The PDK used here is ASAP7 with modified .lib files: the timing, capacitance and power values were changed, while the .lef, .gds and wire RC files are unchanged. All results below are for the modified .lib, and differ from what the original PDK gives.

$ cat src/rtl/rect_rasterizer_if.sv
// rect_rasterizer_if
//   Bundles the rectangle request and the pixel stream of rect_rasterizer.
//   master : request side (drives start/coords/colour, observes the stream)
//   slave  : rasterizer side (observes the request, drives busy/pixels/frame_ready)
//   Signals:
//     start, x0, x1, y0, y1, r, g, b, a     request and fill colour
//     busy, pixel_ready, pixel_number,      pixel stream and status
//     o_r, o_g, o_b, o_a, frame_ready
interface rect_rasterizer_if;
    logic        start;
    logic [9:0]  x0, x1;
    logic [8:0]  y0, y1;
    logic [7:0]  r, g, b, a;
    logic        busy;
    logic [18:0] pixel_number;
    logic        pixel_ready;
    logic [7:0]  o_r, o_g, o_b, o_a;
    logic        frame_ready;

    modport master (
        output start, x0, x1, y0, y1, r, g, b, a,
        input  busy, pixel_number, pixel_ready, o_r, o_g, o_b, o_a, frame_ready
    );
    modport slave (
        input  start, x0, x1, y0, y1, r, g, b, a,
        output busy, pixel_number, pixel_ready, o_r, o_g, o_b, o_a, frame_ready
    );
endinterface

$ cat src/rtl/rect_rasterizer.sv
// rect_rasterizer
//   Clips a screen-space rectangle to the screen and walks it in raster order,
//   emitting one pixel_ready strobe per pixel every PIXEL_GAP cycles, followed
//   by a single frame_ready pulse. All outputs are registered.
//   Ports:
//     clk    in  system clock, rising edge
//     reset  in  synchronous active-high reset
//     bus    slave modport of rect_rasterizer_if (request in, pixel stream out)
module rect_rasterizer #(
    parameter int SCREEN_W  = 640,
    parameter int SCREEN_H  = 480,
    parameter int PIXEL_GAP = 2
) (
    input  logic              clk,
    input  logic              reset,
    rect_rasterizer_if.slave  bus
);
    typedef enum logic [1:0] {IDLE, EMIT, GAP, DONE} state_t;

    localparam int          GW       = (PIXEL_GAP > 2) ? $clog2(PIXEL_GAP) : 1;
    localparam logic [9:0]  XMAX     = 10'(SCREEN_W - 1);
    localparam logic [8:0]  YMAX     = 9'(SCREEN_H - 1);
    localparam logic [18:0] ROW      = 19'(SCREEN_W);
    localparam logic [GW-1:0] GAP_LAST = GW'((PIXEL_GAP >= 2) ? PIXEL_GAP - 2 : 0);

    state_t        state_q, state_d;
    logic [9:0]    x_q, x_d, x0_q, x0_d, x1c_q, x1c_d;
    logic [8:0]    y_q, y_d, y1c_q, y1c_d;
    logic [18:0]   row_q, row_d, pn_q, pn_d;
    logic [GW-1:0] gap_q, gap_d;
    logic [31:0]   col_q, col_d;
    logic          pr_q, pr_d, fr_q, fr_d, busy_q, busy_d;

    // request decode: clip the far corner, detect an empty rectangle
    logic [9:0]  x1c_in;
    logic [8:0]  y1c_in;
    logic [18:0] row_in;
    logic        empty_in;
    assign x1c_in   = (bus.x1 > XMAX) ? XMAX : bus.x1;
    assign y1c_in   = (bus.y1 > YMAX) ? YMAX : bus.y1;
    assign row_in   = ROW * 19'(bus.y0);
    assign empty_in = (bus.x0 > x1c_in) || (bus.y0 > y1c_in);

    // raster step from the pixel just emitted; rows advance by an add
    logic        last;
    logic [9:0]  nx;
    logic [8:0]  ny;
    logic [18:0] nrow;
    assign last = (x_q == x1c_q) && (y_q == y1c_q);
    always_comb begin
        nx   = x_q + 10'd1;
        ny   = y_q;
        nrow = row_q;
        if (x_q == x1c_q) begin
            nx   = x0_q;
            ny   = y_q + 9'd1;
            nrow = row_q + ROW;
        end
    end

    always_comb begin
        logic adv;
        adv     = 1'b0;
        state_d = state_q;
        x_d     = x_q;
        y_d     = y_q;
        x0_d    = x0_q;
        x1c_d   = x1c_q;
        y1c_d   = y1c_q;
        row_d   = row_q;
        pn_d    = pn_q;
        gap_d   = gap_q;
        col_d   = col_q;
        pr_d    = 1'b0;
        fr_d    = 1'b0;
        busy_d  = busy_q;
        case (state_q)
            IDLE: begin
                busy_d = 1'b0;
                if (bus.start) begin
                    busy_d = 1'b1;
                    x0_d   = bus.x0;
                    x1c_d  = x1c_in;
                    y1c_d  = y1c_in;
                    x_d    = bus.x0;
                    y_d    = bus.y0;
                    row_d  = row_in;
                    col_d  = {bus.r, bus.g, bus.b, bus.a};
                    if (empty_in) begin
                        state_d = DONE;
                        fr_d    = 1'b1;
                    end else begin
                        state_d = EMIT;
                        pr_d    = 1'b1;
                        pn_d    = row_in + 19'(bus.x0);
                    end
                end
            end
            EMIT: begin
                if (PIXEL_GAP == 1) begin
                    adv = 1'b1;
                end else begin
                    state_d = GAP;
                    gap_d   = '0;
                end
            end
            GAP: begin
                if (gap_q == GAP_LAST) adv = 1'b1;
                else                   gap_d = gap_q + GW'(1);
            end
            DONE: begin
                state_d = IDLE;
                busy_d  = 1'b0;
            end
            default: state_d = IDLE;
        endcase

        if (adv) begin
            if (last) begin
                state_d = DONE;
                fr_d    = 1'b1;
            end else begin
                state_d = EMIT;
                pr_d    = 1'b1;
                x_d     = nx;
                y_d     = ny;
                row_d   = nrow;
                pn_d    = nrow + 19'(nx);
            end
        end
    end

    always_ff @(posedge clk) begin
        if (reset) begin
            state_q <= IDLE;
            x_q     <= '0;
            y_q     <= '0;
            x0_q    <= '0;
            x1c_q   <= '0;
            y1c_q   <= '0;
            row_q   <= '0;
            pn_q    <= '0;
            gap_q   <= '0;
            col_q   <= '0;
            pr_q    <= 1'b0;
            fr_q    <= 1'b0;
            busy_q  <= 1'b0;
        end else begin
            state_q <= state_d;
            x_q     <= x_d;
            y_q     <= y_d;
            x0_q    <= x0_d;
            x1c_q   <= x1c_d;
            y1c_q   <= y1c_d;
            row_q   <= row_d;
            pn_q    <= pn_d;
            gap_q   <= gap_d;
            col_q   <= col_d;
            pr_q    <= pr_d;
            fr_q    <= fr_d;
            busy_q  <= busy_d;
        end
    end

    assign bus.busy         = busy_q;
    assign bus.pixel_ready  = pr_q;
    assign bus.frame_ready  = fr_q;
    assign bus.pixel_number = pn_q;
    assign bus.o_r          = col_q[31:24];
    assign bus.o_g          = col_q[23:16];
    assign bus.o_b          = col_q[15:8];
    assign bus.o_a          = col_q[7:0];
endmodule

$ cat src/flat_wrapper.sv
// flat-port wrapper written by rule: the top's interface ports become plain ports
module rect_rasterizer_flat 
#(
    parameter int SCREEN_W  = 640,
    parameter int SCREEN_H  = 480,
    parameter int PIXEL_GAP = 2
)
  (clk, reset, bus_start, bus_x0, bus_x1, bus_y0, bus_y1, bus_r, bus_g, bus_b, bus_a, bus_busy, bus_pixel_number, bus_pixel_ready, bus_o_r, bus_o_g, bus_o_b, bus_o_a, bus_frame_ready);
  rect_rasterizer_if bus_i ();
  input  logic clk;
  input  logic reset;
  input wire logic [$bits(bus_i.start)-1:0] bus_start;
  input wire logic [$bits(bus_i.x0)-1:0] bus_x0;
  input wire logic [$bits(bus_i.x1)-1:0] bus_x1;
  input wire logic [$bits(bus_i.y0)-1:0] bus_y0;
  input wire logic [$bits(bus_i.y1)-1:0] bus_y1;
  input wire logic [$bits(bus_i.r)-1:0] bus_r;
  input wire logic [$bits(bus_i.g)-1:0] bus_g;
  input wire logic [$bits(bus_i.b)-1:0] bus_b;
  input wire logic [$bits(bus_i.a)-1:0] bus_a;
  output wire logic [$bits(bus_i.busy)-1:0] bus_busy;
  output wire logic [$bits(bus_i.pixel_number)-1:0] bus_pixel_number;
  output wire logic [$bits(bus_i.pixel_ready)-1:0] bus_pixel_ready;
  output wire logic [$bits(bus_i.o_r)-1:0] bus_o_r;
  output wire logic [$bits(bus_i.o_g)-1:0] bus_o_g;
  output wire logic [$bits(bus_i.o_b)-1:0] bus_o_b;
  output wire logic [$bits(bus_i.o_a)-1:0] bus_o_a;
  output wire logic [$bits(bus_i.frame_ready)-1:0] bus_frame_ready;
  assign bus_i.start = bus_start;
  assign bus_i.x0 = bus_x0;
  assign bus_i.x1 = bus_x1;
  assign bus_i.y0 = bus_y0;
  assign bus_i.y1 = bus_y1;
  assign bus_i.r = bus_r;
  assign bus_i.g = bus_g;
  assign bus_i.b = bus_b;
  assign bus_i.a = bus_a;
  assign bus_busy = bus_i.busy;
  assign bus_pixel_number = bus_i.pixel_number;
  assign bus_pixel_ready = bus_i.pixel_ready;
  assign bus_o_r = bus_i.o_r;
  assign bus_o_g = bus_i.o_g;
  assign bus_o_b = bus_i.o_b;
  assign bus_o_a = bus_i.o_a;
  assign bus_frame_ready = bus_i.frame_ready;
  rect_rasterizer #(.SCREEN_W(SCREEN_W), .SCREEN_H(SCREEN_H), .PIXEL_GAP(PIXEL_GAP)) u_core (.clk(clk), .reset(reset), .bus(bus_i));
endmodule
$ cat config.mk
export PLATFORM = asap7
export DESIGN_NAME = rect_rasterizer_flat
export DESIGN_NICKNAME = d
export VERILOG_FILES = /design/src/rtl/rect_rasterizer_if.sv /design/src/rtl/rect_rasterizer.sv /design/src/flat_wrapper.sv
export SDC_FILE = /design/constraint.sdc
export NUM_CORES = 1
export LEC_CHECK = 0
export ABC_AREA = 0
export BUFFER_PORTS_ARGS = -buffer_cell BUFx4_ASAP7_75t_R
export CAP_MARGIN = 20
export CELL_PAD_IN_SITES_DETAIL_PLACEMENT = 1
export CELL_PAD_IN_SITES_GLOBAL_PLACEMENT = 1
export CORE_MARGIN = 1
export CORE_UTILIZATION = 45
export CORNER = TC
export CTS_CLUSTER_DIAMETER = 30
export DETAILED_ROUTE_END_ITERATION = 10
export PLACE_DENSITY = 0.9
export SLEW_MARGIN = 40
export SYNTH_ARGS = -nofsm -noshare
export SYNTH_HDL_FRONTEND = slang
export SYNTH_SLANG_ARGS = --single-unit
export TC_NLDM_LIB_FILES = /design/modified/asap7sc7p5t_AO_RVT_TT_nldm_211120.lib /design/modified/asap7sc7p5t_INVBUF_RVT_TT_nldm_220122.lib /design/modified/asap7sc7p5t_OA_RVT_TT_nldm_211120.lib /design/modified/asap7sc7p5t_SIMPLE_RVT_TT_nldm_211120.lib /design/modified/asap7sc7p5t_SEQ_RVT_TT_nldm_220123.lib
$ cat constraint.sdc
# times in ps, capacitances in fF
create_clock -name clk -period 449 [get_ports clk]
set_clock_uncertainty 10 [all_clocks]
set_input_delay 112.25 -clock clk [delete_from_list [all_inputs] [get_ports clk]]
set_output_delay 112.25 -clock clk [all_outputs]
set_load 2 [all_outputs]
$ cat asap7_excerpts/config.mk
# From asap7/config.mk (excerpt)
# A value set with ?= is a default, which the design's own settings replace.
export DONT_USE_CELLS          = *x1p*_ASAP7* *xp*_ASAP7*
export DONT_USE_CELLS          += SDF* ICG*
export MIN_ROUTING_LAYER       ?= M2
export MIN_CLK_ROUTING_LAYER   ?= M4
export MAX_ROUTING_LAYER       ?= M7
$ cat asap7_excerpts/tech.lef
# From asap7/lef/asap7_tech_1x_201209.lef (excerpt)
LAYER M2
  TYPE ROUTING ;
  DIRECTION HORIZONTAL ;
  WIDTH 0.018 ;
  PITCH 0.045 0.036 ;
END M2
LAYER M3
  TYPE ROUTING ;
  DIRECTION VERTICAL ;
  PITCH 0.036 ;
  WIDTH 0.018 ;
END M3
LAYER M4
  TYPE ROUTING ;
  DIRECTION HORIZONTAL ;
  PITCH 0.048 ;
  WIDTH 0.024 ;
END M4
LAYER M5
  TYPE ROUTING ;
  DIRECTION VERTICAL ;
  PITCH 0.048 ;
  WIDTH 0.024 ;
END M5
LAYER M6
  TYPE ROUTING ;
  DIRECTION HORIZONTAL ;
  PITCH 0.064 ;
  WIDTH 0.032 ;
END M6
LAYER M7
  TYPE ROUTING ;
  DIRECTION VERTICAL ;
  PITCH 0.064 ;
  WIDTH 0.032 ;
  TYPE ROUTING ;
  DIRECTION VERTICAL ;
END M7
# From asap7/lef/asap7sc7p5t_28_R_1x_220121a.lef (excerpt)
SITE asap7sc7p5t
  CLASS CORE ;
  SIZE 0.054 BY 0.270 ;
END asap7sc7p5t
$ cat asap7_excerpts/setRC.tcl
# From asap7/setRC.tcl (excerpt)
# Resistance in kohm and capacitance in fF, per um of wire. Final timing uses extracted values instead.
set_layer_rc -layer M2 -resistance 4.62311E-02 -capacitance 1.84542E-01
set_layer_rc -layer M3 -resistance 3.63251E-02 -capacitance 1.53955E-01
set_layer_rc -layer M4 -resistance 2.03083E-02 -capacitance 1.89434E-01
set_layer_rc -layer M5 -resistance 1.93005E-02 -capacitance 1.71593E-01
set_layer_rc -layer M6 -resistance 1.18619E-02 -capacitance 1.76146E-01
set_layer_rc -layer M7 -resistance 1.25311E-02 -capacitance 1.47030E-01
set_wire_rc -signal -resistance 3.23151E-02 -capacitance 1.73323E-01
set_wire_rc -clock -resistance 5.13971E-02 -capacitance 1.44549E-01
$ cat asap7_excerpts/modified/cells.lib
/* modified .lib: these are not the original PDK's values */
/* An excerpt, not the whole library; the values are the modified ones that the flow read. Cells:
   for some kinds of gate, the type with the most instances after synthesis (run 1). It also covers
   part of the worst setup path after layout (run 1). Some of that path's arcs have their delay
   table, with only the index points near the path's slews and loads. Of an arc's conditions, only
   those that set its delay on the path are kept. The other tables are samples, cut to their first
   index points. All files have the units and conditions of the first. Everything else is left out.
   */
/* /design/modified/asap7sc7p5t_AO_RVT_TT_nldm_211120.lib (modified) */
library (asap7sc7p5t_AO_RVT_TT_nldm_211120) {
  delay_model : table_lookup;
  capacitive_load_unit (1,ff);
  leakage_power_unit : "1pW";
  time_unit : "1ps";
  voltage_unit : "1V";
  nom_voltage : 0.7;
  lu_table_template (delay_template_7x7_x1) {
    variable_1 : input_net_transition;
    variable_2 : total_output_net_capacitance;
  }
  cell (AO21x1_ASAP7_75t_R) {
    area : 0.08748;
    leakage_power () {
      value : 76.4398;
    }
    pin (Y) {
      direction : output;
      function : "(A1 * A2) + (B)";
    }
    pin (A1) {
      direction : input;
      capacitance : 0.66723;
    }
    pin (A2) {
      direction : input;
      capacitance : 0.684024;
    }
    pin (B) {
      direction : input;
      capacitance : 0.684884;
    }
  }
  cell (AO32x1_ASAP7_75t_R) {
    area : 0.11664;
    pin (Y) {
      direction : output;
      function : "(A1 * A2 * A3) + (B1 * B2)";
      timing () {
        related_pin : "A3";
        timing_sense : positive_unate;
        timing_type : combinational;
        when : "(A1 * A2 * B1 * !B2)";
        cell_fall (delay_template_7x7_x1) {
          index_1 ("5, 10");
          index_2 ("2.88, 5.76, 11.52");
          values ( \
            "30.0118, 37.7974, 52.4676", \
            "31.1272, 38.9117, 53.5715" \
          );
        }
      }
    }
    pin (A1) {
      direction : input;
      capacitance : 0.602879;
    }
    pin (A2) {
      direction : input;
      capacitance : 0.500246;
    }
    pin (A3) {
      direction : input;
      capacitance : 0.558392;
    }
    pin (B1) {
      direction : input;
      capacitance : 0.531661;
    }
    pin (B2) {
      direction : input;
      capacitance : 0.48136;
    }
  }
}
/* /design/modified/asap7sc7p5t_INVBUF_RVT_TT_nldm_220122.lib (modified) */
library (asap7sc7p5t_INVBUF_RVT_TT_nldm_211120) {
  lu_table_template (delay_template_7x7_x1) {
    variable_1 : input_net_transition;
    variable_2 : total_output_net_capacitance;
  }
  power_lut_template (power_template_7x7_x1) {
    variable_1 : input_transition_time;
    variable_2 : total_output_net_capacitance;
  }
  cell (BUFx2_ASAP7_75t_R) {
    area : 0.0729;
    leakage_power () {
      value : 96.8625;
    }
    pin (Y) {
      direction : output;
      function : "A";
      timing () {
        related_pin : "A";
        timing_sense : positive_unate;
        timing_type : combinational;
        cell_rise (delay_template_7x7_x1) {
          index_1 ("5, 10");
          index_2 ("1.44, 2.88, 5.76");
          values ( \
            "11.1404, 13.3216, 17.252", \
            "12.3098, 14.4451, 18.4476" \
          );
        }
      }
      internal_power () {
        related_pin : "A";
        rise_power (power_template_7x7_x1) {
          index_1 ("5, 10, 20");
          index_2 ("1.44, 2.88");
          values ( \
            "0.206814, 0.216704", \
            "0.202476, 0.211545", \
            "0.193448, 0.199237" \
          );
        }
      }
    }
    pin (A) {
      direction : input;
      capacitance : 0.518251;
    }
  }
  cell (INVx1_ASAP7_75t_R) {
    area : 0.04374;
    leakage_power () {
      value : 50.6472;
    }
    pin (Y) {
      direction : output;
      function : "!A";
      timing () {
        related_pin : "A";
        timing_sense : negative_unate;
        timing_type : combinational;
        cell_rise (delay_template_7x7_x1) {
          index_1 ("5, 10, 20");
          index_2 ("0.72, 1.44, 2.88");
          values ( \
            "5.04222, 7.18411, 11.3701", \
            "6.35053, 8.47961, 12.6384", \
            "8.46304, 11.1461, 15.4502" \
          );
        }
      }
    }
    pin (A) {
      direction : input;
      capacitance : 0.638526;
    }
  }
}
/* /design/modified/asap7sc7p5t_OA_RVT_TT_nldm_211120.lib (modified) */
library (asap7sc7p5t_OA_RVT_TT_nldm_211120) {
  lu_table_template (delay_template_7x7_x1) {
    variable_1 : input_net_transition;
    variable_2 : total_output_net_capacitance;
  }
  power_lut_template (power_template_7x7_x1) {
    variable_1 : input_transition_time;
    variable_2 : total_output_net_capacitance;
  }
  cell (OA211x2_ASAP7_75t_R) {
    area : 0.11664;
    leakage_power () {
      value : 122.003;
    }
    pin (Y) {
      direction : output;
      function : "(A1 * B * C) + (A2 * B * C)";
      timing () {
        related_pin : "A2";
        timing_sense : positive_unate;
        timing_type : combinational;
        cell_fall (delay_template_7x7_x1) {
          index_1 ("5, 10");
          index_2 ("1.44, 2.88");
          values ( \
            "28.402, 31.9754", \
            "29.5983, 33.161" \
          );
        }
      }
      internal_power () {
        related_pin : "C";
        when : "(!A1 * A2 * B)";
        rise_power (power_template_7x7_x1) {
          index_1 ("5, 10");
          index_2 ("1.44, 2.88");
          values ( \
            "0.308342, 0.31847", \
            "0.305113, 0.315469" \
          );
        }
      }
    }
    pin (A1) {
      direction : input;
      capacitance : 0.400235;
    }
    pin (A2) {
      direction : input;
      capacitance : 0.423865;
    }
    pin (B) {
      direction : input;
      capacitance : 0.322926;
    }
    pin (C) {
      direction : input;
      capacitance : 0.331652;
    }
  }
}
/* /design/modified/asap7sc7p5t_SIMPLE_RVT_TT_nldm_211120.lib (modified) */
library (asap7sc7p5t_SIMPLE_RVT_TT_nldm_211120) {
  lu_table_template (delay_template_7x7_x1) {
    variable_1 : input_net_transition;
    variable_2 : total_output_net_capacitance;
  }
  cell (AND2x2_ASAP7_75t_R) {
    area : 0.08748;
    leakage_power () {
      value : 175.25;
    }
    pin (Y) {
      direction : output;
      function : "(A * B)";
    }
    pin (A) {
      direction : input;
      capacitance : 0.468826;
    }
    pin (B) {
      direction : input;
      capacitance : 0.510532;
    }
  }
  cell (AND3x1_ASAP7_75t_R) {
    area : 0.08748;
    pin (Y) {
      direction : output;
      function : "(A * B * C)";
      timing () {
        related_pin : "C";
        timing_sense : positive_unate;
        timing_type : combinational;
        cell_rise (delay_template_7x7_x1) {
          index_1 ("40, 80");
          index_2 ("0.72, 1.44, 2.88");
          values ( \
            "15.337, 17.3638, 20.8312", \
            "17.6926, 19.7618, 23.2938" \
          );
        }
      }
    }
    pin (A) {
      direction : input;
      capacitance : 0.572062;
    }
    pin (B) {
      direction : input;
      capacitance : 0.536425;
    }
    pin (C) {
      direction : input;
      capacitance : 0.535721;
    }
  }
  cell (MAJx2_ASAP7_75t_R) {
    area : 0.13122;
    leakage_power () {
      value : 133.716;
    }
    pin (Y) {
      direction : output;
      function : "(A * B) + (A * C) + (B * C)";
      timing () {
        related_pin : "C";
        timing_sense : positive_unate;
        timing_type : combinational;
        when : "(!A * B)";
        cell_fall (delay_template_7x7_x1) {
          index_1 ("5, 10");
          index_2 ("1.44, 2.88");
          values ( \
            "16.2616, 18.3924", \
            "17.2364, 19.3699" \
          );
        }
      }
    }
    pin (A) {
      direction : input;
      capacitance : 0.543832;
    }
    pin (B) {
      direction : input;
      capacitance : 1.02622;
    }
    pin (C) {
      direction : input;
      capacitance : 0.872699;
    }
  }
  cell (NAND2x1_ASAP7_75t_R) {
    area : 0.08748;
    leakage_power () {
      value : 58.3907;
    }
    pin (Y) {
      direction : output;
      function : "(!A) + (!B)";
      timing () {
        related_pin : "A";
        timing_sense : negative_unate;
        timing_type : combinational;
        cell_rise (delay_template_7x7_x1) {
          index_1 ("5, 10, 20");
          index_2 ("0.72, 1.44, 2.88");
          values ( \
            "5.70741, 7.33772, 10.5175", \
            "6.65088, 8.3347, 11.5039", \
            "8.66289, 10.315, 13.5235" \
          );
        }
      }
    }
    pin (A) {
      direction : input;
      capacitance : 1.22783;
    }
    pin (B) {
      direction : input;
      capacitance : 1.22801;
    }
  }
  cell (NOR2x1_ASAP7_75t_R) {
    area : 0.08748;
    leakage_power () {
      value : 97.6547;
    }
    pin (Y) {
      direction : output;
      function : "(!A * !B)";
    }
    pin (A) {
      direction : input;
      capacitance : 0.841142;
    }
    pin (B) {
      direction : input;
      capacitance : 0.854431;
    }
  }
  cell (NOR3x2_ASAP7_75t_R) {
    area : 0.2916;
    pin (Y) {
      direction : output;
      function : "(!A * !B * !C)";
      timing () {
        related_pin : "C";
        timing_sense : negative_unate;
        timing_type : combinational;
        cell_rise (delay_template_7x7_x1) {
          index_1 ("10, 20, 40");
          index_2 ("5.76, 11.52");
          values ( \
            "20.399, 30.8039", \
            "22.6018, 33.0237", \
            "26.2355, 36.8846" \
          );
        }
      }
    }
    pin (A) {
      direction : input;
      capacitance : 2.23679;
    }
    pin (B) {
      direction : input;
      capacitance : 2.18748;
    }
    pin (C) {
      direction : input;
      capacitance : 2.01792;
    }
  }
  cell (OR2x2_ASAP7_75t_R) {
    area : 0.08748;
    leakage_power () {
      value : 154.692;
    }
    pin (Y) {
      direction : output;
      function : "(A) + (B)";
      timing () {
        related_pin : "B";
        timing_sense : positive_unate;
        timing_type : combinational;
        cell_rise (delay_template_7x7_x1) {
          index_1 ("5, 10");
          index_2 ("1.44, 2.88");
          values ( \
            "9.83565, 11.704", \
            "10.7701, 12.6712" \
          );
        }
      }
    }
    pin (A) {
      direction : input;
      capacitance : 0.60806;
    }
    pin (B) {
      direction : input;
      capacitance : 0.624917;
    }
  }
  cell (XNOR2x1_ASAP7_75t_R) {
    area : 0.17496;
    pin (Y) {
      direction : output;
      function : "(A * B) + (!A * !B)";
      timing () {
        related_pin : "B";
        timing_sense : positive_unate;
        timing_type : combinational;
        when : "A";
        cell_fall (delay_template_7x7_x1) {
          index_1 ("5, 10, 20");
          index_2 ("0.72, 1.44");
          values ( \
            "11.625, 13.2663", \
            "12.848, 14.4699", \
            "15.2063, 16.8308" \
          );
        }
      }
    }
    pin (A) {
      direction : input;
      capacitance : 1.29163;
    }
    pin (B) {
      direction : input;
      capacitance : 1.2889;
    }
  }
  cell (XNOR2x2_ASAP7_75t_R) {
    area : 0.16038;
    leakage_power () {
      value : 144.288;
    }
    pin (Y) {
      direction : output;
      function : "(A * B) + (!A * !B)";
    }
    pin (A) {
      direction : input;
      capacitance : 0.826757;
    }
    pin (B) {
      direction : input;
      capacitance : 0.799296;
    }
  }
}
/* /design/modified/asap7sc7p5t_SEQ_RVT_TT_nldm_220123.lib (modified) */
library (asap7sc7p5t_SEQ_RVT_TT_nldm_220123) {
  lu_table_template (delay_template_7x7) {
    variable_1 : input_net_transition;
    variable_2 : total_output_net_capacitance;
  }
  power_lut_template (passive_power_template_7x1) {
    variable_1 : input_transition_time;
  }
  cell (DFFHQNx1_ASAP7_75t_R) {
    area : 0.2916;
    leakage_power () {
      value : 186.087;
    }
    pin (QN) {
      direction : output;
      function : "IQN";
      timing () {
        related_pin : "CLK";
        timing_sense : non_unate;
        timing_type : rising_edge;
        cell_fall (delay_template_7x7) {
          index_1 ("10, 20");
          index_2 ("1.44, 2.88");
          values ( \
            "48.1772, 55.8285", \
            "51.1882, 58.838" \
          );
        }
      }
    }
    pin (CLK) {
      direction : input;
      capacitance : 0.569683;
      internal_power () {
        when : "(!D * !QN)";
        fall_power (passive_power_template_7x1) {
          index_1 ("5, 10");
          values ( \
            "0.631221, 0.627446" \
          );
        }
      }
    }
    pin (D) {
      direction : input;
      capacitance : 0.670586;
    }
    ff (IQN,IQNN) {
      clocked_on : "CLK";
      next_state : "!D";
    }
  }
}
(results with the modified .lib)
---- Word-level counts from Yosys, hierarchy flattened ----
Cells that the tools add are included.
operators by class
  add/sub/neg operators ................... 6
  multiply operators ...................... 1
  order comparisons ....................... 4
  equality and inequality tests ........... 7
  muxes and demuxes ....................... 43
  reductions and logical operators ........ 8
operator list
  kind                                                                     number
  19-bit 2-to-1 mux                                                        10
  10-bit 2-to-1 mux                                                        6
  9-bit 2-to-1 mux                                                         6
  19-bit by 10-bit adder with 19-bit output                                2
  19-bit by 10-bit adder with 19-bit output, second input constant         1
  1-bit 2-to-1 mux                                                         14
  3-bit by 9-bit multiplier with 12-bit output, first input constant       1
  10-bit by 1-bit adder with 10-bit output, second input constant          1
  10-bit equality test                                                     1
  10-bit > comparator                                                      1
  10-bit > comparator, second input constant                               1
  9-bit by 1-bit adder with 9-bit output, second input constant            1
  9-bit equality test                                                      1
  9-bit > comparator                                                       1
  9-bit > comparator, second input constant                                1
  2-bit 2-to-1 mux                                                         4
  2-bit one-hot mux with 3 select lines                                    1
  2-bit equality test, second input constant                               2
  1-bit one-hot mux with 2 select lines                                    2
  2-bit AND reduction                                                      2
  2-bit nonzero test                                                       2
  4-bit nonzero test                                                       1
  3-bit by 1-bit inequality test with 1-bit output, second input constant  1
  3-bit by 2-bit inequality test with 1-bit output, second input constant  1
  other kinds (5)                                                          5
word-level totals
  bits in registers ....................... 124
  input bits .............................. 73
  output and inout port bits .............. 54

---- Depth between registers and ports, before layout ----
Gate-level depths: netlist (run 1).
  word-level depth ........................ 9
  depth in mapped cells ................... 19
  mapped depth without buffers ............ 15

---- Least setup slack after synthesis (run 1) ----
OpenSTA, ideal clock, no wires.
  path kind ............................... flip-flop to flip-flop
  start point ............................. register u_core.x_q[1]
  end point ............................... register u_core.pn_q[15], in the netlist u_core.bus.pixel_number[15]
  data arrival time ....................... 406.9 ps
  data required time ...................... 435.0 ps
  slack ................................... 28.1 ps
  cell stages (with the launch flop) ...... 19
  clock period less this slack ............ 420.9 ps
  cells stage by stage .................... DFFHQNx1 > XOR2x2 > AO221x1 > NOR3x2 > BUFx6f > AND3x1 > OR2x2 > NOR2x1 > FAx1 > NOR2x1 > AO31x2 > MAJx2 > AO32x1 > AO32x1 > BUFx6f > AO32x1 > XNOR2x1 > OA211x2 > BUFx6f
on the way
  cells in the longest elaborated chain, start to end .. 5
  elaborated cells between the ends (all ways) .. 8
ends and longest elaborated chain
  what                                                                              line                                                                 RTL
  start, declared                                                                   rect_rasterizer.sv:27                                                logic [9:0] x_q, x_d, x0_q, x0_d, x1c_q, x1c_d;
  start signal, assigned                                                            rect_rasterizer.sv:136                                               x_q <= '0;
  start signal, assigned                                                            rect_rasterizer.sv:150                                               x_q <= x_d;
  10-bit by 1-bit adder with 10-bit output or 10-bit equality test (tied branches)  rect_rasterizer.sv:51, rect_rasterizer.sv:49, rect_rasterizer.sv:54
  10-bit 2-to-1 mux or 19-bit 2-to-1 mux (tied branches)                            rect_rasterizer.sv:54                                                if (x_q == x1c_q) begin
  19-bit by 10-bit adder with 19-bit output                                         rect_rasterizer.sv:128                                               pn_d = nrow + 19'(nx);
  19-bit 2-to-1 mux *                                                               rect_rasterizer.sv:119                                               if (last) begin
  19-bit 2-to-1 mux *                                                               rect_rasterizer.sv:118                                               if (adv) begin
  end signal, assigned                                                              rect_rasterizer.sv:156                                               pn_q <= pn_d;
  end, declared                                                                     rect_rasterizer.sv:29                                                logic [18:0] row_q, row_d, pn_q, pn_d;
Mark *: on every way between the ends. The rest lies on a longest branch, timed or not.
A chain may end at the register's enable or synchronous reset.

---- Worst setup path after layout (run 1) ----
  start point ............................. register u_core.x1c_q[0]
  end point ............................... register u_core.pn_q[15], in the netlist u_core.bus.pixel_number[15]
on the way
  cells in the longest elaborated chain, start to end .. 5
  elaborated cells between the ends (all ways) .. 7
ends and longest elaborated chain
  what                                                    line                                          RTL
  start, declared                                         rect_rasterizer.sv:27
  start signal, assigned                                  rect_rasterizer.sv:139                        x1c_q <= '0;
  start signal, assigned                                  rect_rasterizer.sv:153                        x1c_q <= x1c_d;
  10-bit equality test *                                  rect_rasterizer.sv:49, rect_rasterizer.sv:54
  19-bit 2-to-1 mux or 10-bit 2-to-1 mux (tied branches)  rect_rasterizer.sv:54
  19-bit by 10-bit adder with 19-bit output               rect_rasterizer.sv:128
  19-bit 2-to-1 mux *                                     rect_rasterizer.sv:119
  19-bit 2-to-1 mux *                                     rect_rasterizer.sv:118
Marked as above.

---- Cells and area after synthesis (run 1), for the excerpt's cell types ----
instances and area
  cell type         number  area of all instances (um^2)
  DFFHQNx1          123     35.867
  BUFx2             121     8.821
  INVx1             116     5.074
  OA211x2           81      9.448
  NAND2x1           62      5.424
  NOR2x1            53      4.636
  OR2x2             50      4.374
  AO21x1            48      4.199
  XNOR2x2           45      7.217
  AND2x2            36      3.149
  AND3x1            26      2.274
  AO32x1            23      2.683
  MAJx2             9       1.181
  XNOR2x1           3       0.525
  NOR3x2            1       0.292
  other types (26)  220     26.681
  total             1,017   121.845

---- Cell delays on the worst setup path of the routed design (run 1) ----
Extracted parasitics: loads include the wires, and delays are computed at the effective capacitance, not at the whole load.
launch
  path kind ............................... flip-flop to flip-flop
  clock arrival at the launching flip-flop .. 53.2 ps
arcs
  cell type  timing arc  transitions   input wire delay (ps)  slew at the input (ps)  output load (fF)  cell delay (ps)  arrival at the output (ps)
  DFFHQNx1   CLK to QN   rise to fall  0.0                    12.8                    2.18              52.9             106.1
  XOR2x1     B to Y      fall to fall  0.1                    28.3                    0.88              19.8             126.0
  AO221x1    C to Y      fall to fall  0.1                    10.6                    2.91              31.0             157.1
  NOR3x2     C to Y      fall to rise  0.2                    21.0                    8.13              26.6             183.9
  AND3x1     C to Y      rise to rise  0.5                    41.5                    1.34              17.1             201.5
  OR2x2      B to Y      rise to rise  0.1                    9.9                     2.30              11.8             213.4
  NOR2x1     B to Y      rise to fall  0.1                    8.2                     2.59              13.4             227.0
  FAx1       B to CON    fall to rise  0.2                    25.8                    3.39              28.8             255.9
  NOR2x1     B to Y      rise to fall  0.3                    46.8                    1.22              17.5             273.7
  AO31x2     B to Y      fall to fall  0.1                    21.2                    1.06              18.5             292.3
  MAJx2      C to Y      fall to fall  0.1                    6.2                     1.98              17.2             309.6
  AO32x1     A3 to Y     fall to fall  0.3                    8.8                     3.74              32.9             342.8
  AO32x1     A1 to Y     fall to fall  0.6                    25.4                    7.01              41.5             385.0
  AO32x1     A2 to Y     fall to fall  1.3                    43.4                    1.34              31.2             417.5
  XNOR2x1    B to Y      fall to fall  0.1                    12.4                    0.48              12.9             430.4
  OA211x2    A2 to Y     fall to fall  0.0                    9.3                     0.70              27.6             458.0
at the end point
  data arrival time ....................... 458.1 ps
  data required time ...................... 484.1 ps
  slack ................................... 26.0 ps

(results with the modified .lib)
==> results of run 1 <==
[power by group through the flow]
stage | Sequential, uW | Combinational, uW | Clock [uW]
floorplan | 436 | 373 | 0
global route | 435 | 447 | 498
detailed placement | 441 | 431 | 0
CTS | 433 | 432 | 489
finish | 433 | 432 | 485
global placement | 440 | 427 | 0
[state kept, by name, indices dropped and copies added (netlist names)]
register,count
u_core.bus.busy,1
u_core.bus.frame_ready,1
u_core.bus.pixel_number,19
u_core.bus.pixel_ready,1
u_core.col_q,32
u_core.row_q,19
u_core.state_q,2
u_core.x0_q,10
u_core.x1c_q,10
u_core.x_q,10
u_core.y1c_q,9
u_core.y_q,9
[how the worst min path moves through the flow]
stage	start	to	slack [ps]	cells past startpoint
2_1_floorplan	u_core.x0_q[6]$_SDFFE_PP0P_	u_core.x0_q[6]$_SDFFE_PP0P_	40	1
3_5_place_dp	u_core.x0_q[6]$_SDFFE_PP0P_	u_core.x0_q[6]$_SDFFE_PP0P_	43	1
5_1_grt	u_core.x0_q[6]$_SDFFE_PP0P_	u_core.x0_q[6]$_SDFFE_PP0P_	44	1
4_1_cts	u_core.x0_q[6]$_SDFFE_PP0P_	u_core.x0_q[6]$_SDFFE_PP0P_	43	1
3_3_place_gp	u_core.x0_q[6]$_SDFFE_PP0P_	u_core.x0_q[6]$_SDFFE_PP0P_	42	1
6_report	u_core.x0_q[6]$_SDFFE_PP0P_	u_core.x0_q[6]$_SDFFE_PP0P_	42	1
[layout by cell type, fill, tap and decap left out, drive strengths merged, types with 19 or more instances in the layout]
cell type  synthesis  layout
OR2               50      50
INV              116     122
AO21              51      51
XNOR2             48      48
OR3               37      37
AND2              36      36
XOR2              19      19
NAND2             62      62
BUF              127     173
DFFHQN           123     123
AO32              23      23
AND3              26      26
OA21              54      54
OA211             81      81
NOR2              53      53
[cell families after synthesis]
logic type | after synthesis | share of synthesized area [%]
xor gates and xnor gates | 67 | 8.87
adders and majority gates | 17 | 2.31
DFF | 123 | 29.4
AOI/OAI and AO/OA | 278 | 26.0
buffers and inverters | 243 | 12.0
and+or+nand+nor | 289 | 21.4
[worst reg2reg max path: stages (launching register included)]
cell and delay [ps]:
DFFHQNx1 53, XOR2x1 20, AO221x1 31, NOR3x2 27, AND3x1 18, OR2x2 12, NOR2x1 14, FAx1 29
NOR2x1 18, AO31x2 19, MAJx2 17, AO32x1 33, AO32x1 42, AO32x1 32, XNOR2x1 13, OA211x2 28
[metal layers]
| metal | vias up | part of all wire (%) | GRT usage, % |
|---|---|---|---|
| M2 | 4920 | 39 | 23.9 |
| M6 | 0 | 0 | 0 |
| M4 | 99 | 9.5 | 2.34 |
| M7 | - | 0 | 0 |
| M5 | 0 | 3.6 | 2.90 |
| M3 | 533 | 48 | 19.4 |
| M1 | 3469 | - | - |
[stage by stage]
step	power, uW	instance area (um2)	hold slack [ps]	instances
floorplan	809	122	40.3	1017
global placement	867	131	42.0	1161
detailed placement	872	131	42.6	1161
CTS	1350	138	42.8	1192
global route	1380	138	44.4	1192
finish	1350	138	42.4	1192
[final cells by class]
class	instances	share of cell area, %
clock inverter	9	1.14
tap	120	2.54
timing repair buffer	151	11.0
inverter	116	3.68
sequential	123	26.0
multi-input combinational	651	51.8
clock buffer	22	3.82
==> impl_metrics.yaml, run 1 <==
worst_setup_path:
  endpoint: "u_core.bus.pixel_number[15]$_SDFF_PP0_"
  crit_cells: 15
  startpoint_type: "flip-flop"
  crit_required_ps: 484
  cp_slowest_cell: "DFFHQNx1"
  reg2reg_slack_ps: 26
  reg2reg_depth: 15
  crit_path_end_kind: "flip-flop"
  arrival_ps: 458
  cp_common_cell: "AO32x1"
  worstSetupPathType: "reg2reg"
  cp_max_fo: 9
  rr_endpoint: "u_core.bus.pixel_number[15]$_SDFF_PP0_"
  path_buf_inv: 0
  r2r-start: "u_core.x1c_q[0]$_SDFFE_PP0P_"
  max_stage_delay_ps: 53
  crit_path_cell_trace: "XOR2x1 -> AO221x1 -> NOR3x2 -> AND3x1 -> OR2x2 -> NOR2x1 -> FAx1 -> NOR2x1 -> AO31x2 -> MAJx2 -> AO32x1 -> AO32x1 -> AO32x1 -> XNOR2x1 -> OA211x2"
  cp_top_family: "compound AO/OA/AOI/OAI gates"
  crit_start: "u_core.x1c_q[0]$_SDFFE_PP0P_"
outcome:
  status: "finished, final reports clean"
routing:
  viasPerCell: 7.57
  drc: 0
  wl_m4_um: 265
  wl_m3_um: 1330
  vias: 9021
  wl_um: 2790
  wl_per_cell_um: 2.34
  wl_m2_um: 1100
  dr.pass1.iters: 4
  drt-initial-drc-count: 238
  ant_nets: 0
sta:
  relSlewSlack_pct: 71.1
  slew_viol_final: 0
  min_period_ps: 423
  fin_crit_sh_pct: 94.2
  setup_slack_ps: 26.0
  rsz0062_at_grt: "no"
  hold_violations: 0
  fmax_ghz: 2.36
  worstMarginPinSlew_ps: 92.5
  setup_tns_ps: 0
  setup_violations: 0
place:
  portBuffers: 126
  gp_congestion: 0.571
  place_ws_ps: 21.8
  place_hpwl_um: 2070
power_and_ir_drop:
  irDropWorstVdd_mv: 3.12
  p_sw_uw: 365
  p_int_uw: 986
  leakagePower_uw: 0.101
  switching_share_pct: 27.0
  cellPowerDensity_nw_per_um2: 9800
  combPwrFrac_pct: 32.0
  p_seq_share_pct: 32.0
  pwr-share-clk_pct: 35.9
clocking:
  cts-resized-gates: 0
  cts_num_sinks: 123
  postCtsSetupBuffers: 0
  cts_hold_buf: 0
  path_clk_slew_ps: 13
  ctsLongestPathBuffers: 2
  cts_root_buf: "BUFx4"
  cts_tree: "done"
  numCtsBuffers: 17
  htreeDepth: 4
  clock_latency_ps: 53
yosys:
  ys_warn_count: 1
  synthTopCellsByCount: "DFFHQNx1 (123), BUFx2 (121), INVx1 (116)"
  syn-cell-area_um2: 122
  synth_top_cell_area_share_pct: 29.4
  netlist.top_cell.by_area: "DFFHQNx1"
  syn_area_per_cell_um2: 0.120
  synthArstFlopShare_pct: 0
  yosysSeqAreaShare_pct: 29.4
  ys_types: 41
  ys_top_cells_by_area: "DFFHQNx1 (29%), OA211x2 (7.8%), BUFx2 (7.2%)"
  synth_top_flop_cell: "DFFHQNx1"
  synth_most_common_cell: "DFFHQNx1"
  netlist_instances: 1017
  ys_ff_latch: 123
  syn-num-nets: 1098
die:
  fp.dieW_um: 18.5
  num_rows: 60
  dieArea_um2: 341
  coreArea_um2: 266
  io_pins: 127
  die-height_um: 18.5
  initial_utilization_pct: 45.8
global_route:
  overflow: 0
  grt_pass1_vias: 8497
  grt_first_pass_wirelength_um: 4390
  grtUsageTotal_pct: 9.92
  grt_max_degree: 50
finish:
  final_nets: 1141
  ff_latch_area_um2: 35.9
  multi_input_area_um2: 71.3
  nFillCells: 1784
  antenna_cells: 0
  fin_util_pct: 51.8
  layout-drive-gt1-share_pct: 45.5
  area_delta_synth_final_pct: 13.1
flow_run:
  max_cap_viol_count: 0
hold_path:
  hold_path.class: "reg2reg"
(Power assumes the default switching activity.)
==> run 2: changes to the inputs <==
- clock period: 449 -> 460 ps (I/O delays scaled with it)
(results with the modified .lib)
==> run 2 against run 1 <==
Against the previous run:
- sequential share of layout area is 0.23 points higher
- combinational power shrank 3%
- clock power is 12% lower
- via count is essentially flat
- largest cell class unchanged
- highest routed layer unchanged
==> impl_metrics.yaml, run 2 (synthesis gave the netlist of run 1 again) <==
outcome:
  status: "finished, final reports clean"
routing:
  wl_per_cell_um: 2.37
  wl_um: 2810
  wl_m2_um: 1110
  vias: 9020
  viasPerCell: 7.59
  dr.pass1.iters: 4
  drc: 0
  wl_m3_um: 1350
  wl_m4_um: 255
  ant_nets: 0
  drt-initial-drc-count: 218
hold_path:
  hold_path.class: "reg2reg"
finish:
  mostFrequentLayoutCells: "BUFx4 (127), DFFHQNx1 (123), INVx1 (116)"
  largest_reg_flops: 32
  fin_util_pct: 51.4
  final_nets: 1137
  layout-drive-gt1-share_pct: 45.3
  mostFrequentLayoutCell: "BUFx4"
  antenna_cells: 0
  area_delta_synth_final_pct: 12.1
  regMostFlops: "u_core.col_q"
die:
  die-height_um: 18.5
  io_pins: 127
  initial_utilization_pct: 45.8
  dieArea_um2: 341
  num_rows: 60
  fp.dieW_um: 18.5
  coreArea_um2: 266
power_and_ir_drop:
  irDropWorstVdd_mv: 3.14
  combPwrFrac_pct: 33.2
  pwr-share-clk_pct: 33.5
  p_int_uw: 911
  leakagePower_uw: 0.0997
  p_sw_uw: 357
  switching_share_pct: 28.1
  p_seq_share_pct: 33.3
  cellPowerDensity_nw_per_um2: 9290
sta:
  rsz0062_at_grt: "no"
  slew_viol_final: 0
  fin_crit_sh_pct: 90.2
  setup_violations: 0
  setup_tns_ps: 0
  fmax_ghz: 2.41
  hold_ws_ps: 41.8
  min_period_ps: 415
  hold_violations: 0
  relSlewSlack_pct: 64.6
  worstMarginPinSlew_ps: 113
  setup_slack_ps: 45.0
place:
  place_hpwl_um: 2080
  place_ws_ps: 24.6
  portBuffers: 126
  gp_congestion: 0.560
global_route:
  grt.busiest_layer: "M2"
  grt_max_degree: 72
  m3_usage_pct: 19.4
  grt_pass1_vias: 8397
  use_m4_pct: 2.41
  overflow: 0
  grtUsageTotal_pct: 9.89
  grt_first_pass_wirelength_um: 4390
  grtUsagem2_pct: 23.9
worst_setup_path:
  cp_common_cell: "AO32x1"
  r2r-start: "u_core.x1c_q[0]$_SDFFE_PP0P_"
  cp_slowest_cell: "DFFHQNx1"
  crit_path_cell_trace: "XOR2x1 -> AO221x1 -> NOR3x2 -> BUFx3 -> AO21x1 -> NAND2x1 -> FAx1 -> NOR2x1 -> AO31x2 -> MAJx2 -> AO32x1 -> AO32x1 -> AO32x1 -> XNOR2x1 -> OA211x2"
  startpoint_type: "flip-flop"
  crit_required_ps: 496
  crit_path_end_kind: "flip-flop"
  worstSetupPathType: "reg2reg"
  crit_cells: 15
  rr_endpoint: "u_core.bus.pixel_number[15]$_SDFF_PP0_"
  reg2reg_depth: 15
  reg2reg_slack_ps: 45
  endpoint: "u_core.bus.pixel_number[15]$_SDFF_PP0_"
  path_buf_inv: 1
  arrival_ps: 451
  crit_start: "u_core.x1c_q[0]$_SDFFE_PP0P_"
  max_stage_delay_ps: 53
  cp_max_fo: 9
  cp_top_family: "compound AO/OA/AOI/OAI gates"
clocking:
  ctsLongestPathBuffers: 2
  path_clk_slew_ps: 12
  postCtsSetupBuffers: 0
  cts_hold_buf: 0
  clock_latency_ps: 53
  cts_num_sinks: 123
  cts_root_buf: "BUFx4"
  htreeDepth: 4
  cts_tree: "done"
  numCtsBuffers: 17
  cts-resized-gates: 0
flow_run:
  max_cap_viol_count: 0
run 2: changes by cell type in the layout (fill, tap and decap cells not counted):
cell	previous run	this run
BUFx3	23	18
INVx5	3	6
BUFx24	4	2
BUFx6f	3	4
CKINVDCx5p33	3	2
run 2: power groups by stage:
stage / clock network (uW) / registers, uW / logic (uW)
after floorplan: 0 / 425 / 364
after global placement: 0 / 430 / 414
after detailed placement: 0 / 430 / 419
after CTS: 427 / 422 / 421
after global routing: 436 / 424 / 435
final: 425 / 422 / 421
run 2: layout make-up:
cell class	count	area, um2
repair buffers	147	14.9
clock inverters	11	1.56
fillers	1773	129
clock buffers	20	4.39
flip-flops and latches	123	35.9
multi-input cells	651	71.3
inverters	116	5.07
well taps	120	3.50
run 2: metal layers:
layer  vias to the layer above  share of wire [%]
M7                           -                  0
M6                           0                  0
M5                           0                3.4
M4                         102                9.1
M3                         496                 48
M2                        4961                 39
M1                        3461                  -
run 2: per-stage QoR:
| stage | instances | area (um2) | power [uW] |
|---|---|---|---|
| floorplan | 1017 | 122 | 789 |
| global placement | 1157 | 131 | 844 |
| detailed placement | 1157 | 131 | 849 |
| CTS | 1188 | 137 | 1270 |
| global route | 1188 | 137 | 1290 |
| finish | 1188 | 137 | 1270 |
run 2: worst min-delay path by stage:
| stage | start | to | slack (ps) | cells past startpoint |
|---|---|---|---|---|
| 2_1_floorplan | u_core.x0_q[6]$_SDFFE_PP0P_ | u_core.x0_q[6]$_SDFFE_PP0P_ | 40 | 1 |
| 3_3_place_gp | u_core.x0_q[6]$_SDFFE_PP0P_ | u_core.x0_q[6]$_SDFFE_PP0P_ | 42 | 1 |
| 3_5_place_dp | u_core.x0_q[6]$_SDFFE_PP0P_ | u_core.x0_q[6]$_SDFFE_PP0P_ | 42 | 1 |
| 4_1_cts | u_core.x0_q[6]$_SDFFE_PP0P_ | u_core.x0_q[6]$_SDFFE_PP0P_ | 42 | 1 |
| 5_1_grt | u_core.x0_q[6]$_SDFFE_PP0P_ | u_core.x0_q[6]$_SDFFE_PP0P_ | 45 | 1 |
| 6_report | u_core.x0_q[6]$_SDFFE_PP0P_ | u_core.x0_q[6]$_SDFFE_PP0P_ | 42 | 1 |
==> run 3: changes to the inputs <==
- CORE_UTILIZATION: 45 -> 25
- PLACE_DENSITY: 0.9 -> 0.6
(results with the modified .lib)
==> run 3 against run 2 <==
Against the previous run:
- global-route usage is 3.1 points lower
- worst hold slack improved by 0.89 ps
- sequential cell count unchanged
- clock power grew 55%
- via count shrank 1.9%
- largest cell class unchanged
==> impl_metrics.yaml, run 3 (synthesis gave the netlist of run 1 again) <==
clocking:
  ctsLongestPathBuffers: 2
  cts_hold_buf: 0
  cts_num_sinks: 123
  cts_tree: "done"
  htreeDepth: 4
  cts-resized-gates: 0
  clock_latency_ps: 52
  path_clk_slew_ps: 8
  postCtsSetupBuffers: 0
  cts_root_buf: "BUFx8"
  numCtsBuffers: 17
finish:
  antenna_cells: 0
  area_delta_synth_final_pct: 15.9
  multi_input_area_um2: 71.3
  nFillCells: 2561
  design_area_um2: 141
  ff_latch_area_um2: 35.9
  mostFrequentLayoutCell: "BUFx4"
  regMostFlops: "u_core.col_q"
  final_nets: 1142
  instances_no_fill: 1236
  mostFrequentLayoutCells: "BUFx4 (126), DFFHQNx1 (123), INVx1 (116)"
  largest_reg_flops: 32
  layout-drive-gt1-share_pct: 45.6
global_route:
  grt_pass1_vias: 8377
  grt_first_pass_wirelength_um: 4800
  grtUsageTotal_pct: 6.78
  grt_max_degree: 55
  overflow: 0
routing:
  wl_um: 3190
  wl_per_cell_um: 2.58
  ant_nets: 0
  drc: 0
  viasPerCell: 7.16
  drt-initial-drc-count: 250
  vias: 8849
  dr.pass1.iters: 4
sta:
  rsz0062_at_grt: "no"
  relSlewSlack_pct: 61.3
  hold_violations: 0
  worstMarginPinSlew_ps: 124
  fin_crit_sh_pct: 87.1
  setup_slack_ps: 59.1
  setup_violations: 0
  min_period_ps: 401
  setup_tns_ps: 0
  slew_viol_final: 0
  hold_ws_ps: 42.7
  fmax_ghz: 2.49
die:
  io_pins: 127
  coreArea_um2: 482
  initial_utilization_pct: 25.3
  dieArea_um2: 580
  fp.dieW_um: 24.1
  num_rows: 81
  die-height_um: 24.1
power_and_ir_drop:
  leakagePower_uw: 0.104
  irDropWorstVdd_mv: 7.32
  cellPowerDensity_nw_per_um2: 10700
place:
  place_ws_ps: 29.6
  portBuffers: 126
  place_hpwl_um: 2420
  dpl-instance-area_um2: 132
  dpl.cell_count: 1204
  gp_congestion: 0.545
flow_run:
  max_cap_viol_count: 0
outcome:
  status: "finished, final reports clean"
worst_setup_path:
  crit_required_ps: 485
  startpoint_type: "flip-flop"
  arrival_ps: 426
  cp_max_fo: 14
  worstSetupPathType: "reg2reg"
  crit_path_end_kind: "flip-flop"
hold_path:
  hold_path.class: "reg2reg"
-- run 3: changes by cell type in the layout (fill, tap and decap cells not counted) --
cell	before	now
BUFx4	127	126
BUFx16f	0	16
BUFx8	0	1
INVx3	1	2
BUFx3	18	25
INVx5	6	1
BUFx24	2	6
BUFx10	16	1
CKINVDCx5p33	2	0
-- run 3: worst paths after layout --
| kind | depth (start not counted) | slack (ps) | from | end |
|---|---|---|---|---|
| max | 15 | 59 | u_core.x1c_q[0]$_SDFFE_PP0P_ | u_core.bus.pixel_number[11]$_SDFF_PP0_ |
| min | 1 | 43 | u_core.x0_q[6]$_SDFFE_PP0P_ | u_core.x0_q[6]$_SDFFE_PP0P_ |
| max reg2reg | 15 | 59 | u_core.x1c_q[0]$_SDFFE_PP0P_ | u_core.bus.pixel_number[11]$_SDFF_PP0_ |
| min reg2reg | 1 | 43 | u_core.x0_q[6]$_SDFFE_PP0P_ | u_core.x0_q[6]$_SDFFE_PP0P_ |
-- run 3: worst max-delay path: stages (launching register included) --
cell      delay [ps]
DFFHQNx1          52
XOR2x1            19
AO221x1           31
NOR3x2            17
BUFx3             22
AO21x1            22
NAND2x1            8
FAx1              25
NOR2x1            17
AO31x2            18
MAJx2             17
AO32x1            33
AO32x1            34
BUFx3             18
XNOR2x2           19
OA211x2           21
-- run 3: per-layer routing --
metal | share of wire (%) | wire (um) | global-route usage, %
M2 | 45 | 1430 | 16.1
M3 | 45 | 1430 | 12.3
M4 | 7.8 | 250 | 2.96
M5 | 2.5 | 81 | 1.90
M6 | 0 | 0 | 0
M7 | 0 | 0 | 0
-- run 3: power by group --
group          switching, uW  internal, uW
sequential              22.5           401
combinational            166           257
clock                    182           475
-- run 3: final cells by class --
cell class              instances  share of cell area [%]
multi-input cells             651                    50.5
flip-flops and latches        123                    25.4
repair buffers                152                    10.9
well taps                     162                    3.34
inverters                     116                    3.59
clock buffers                  27                    5.95
clock inverters                 5                   0.341
-- run 3: per-stage QoR --
stage          utilization [%]  total power, uW
2_1_floorplan                -              789
6_report                  29.3             1500
4_1_cts                   29.3             1520
3_5_place_dp              27.5              855
3_3_place_gp              27.5              854
5_1_grt                   29.3             1550
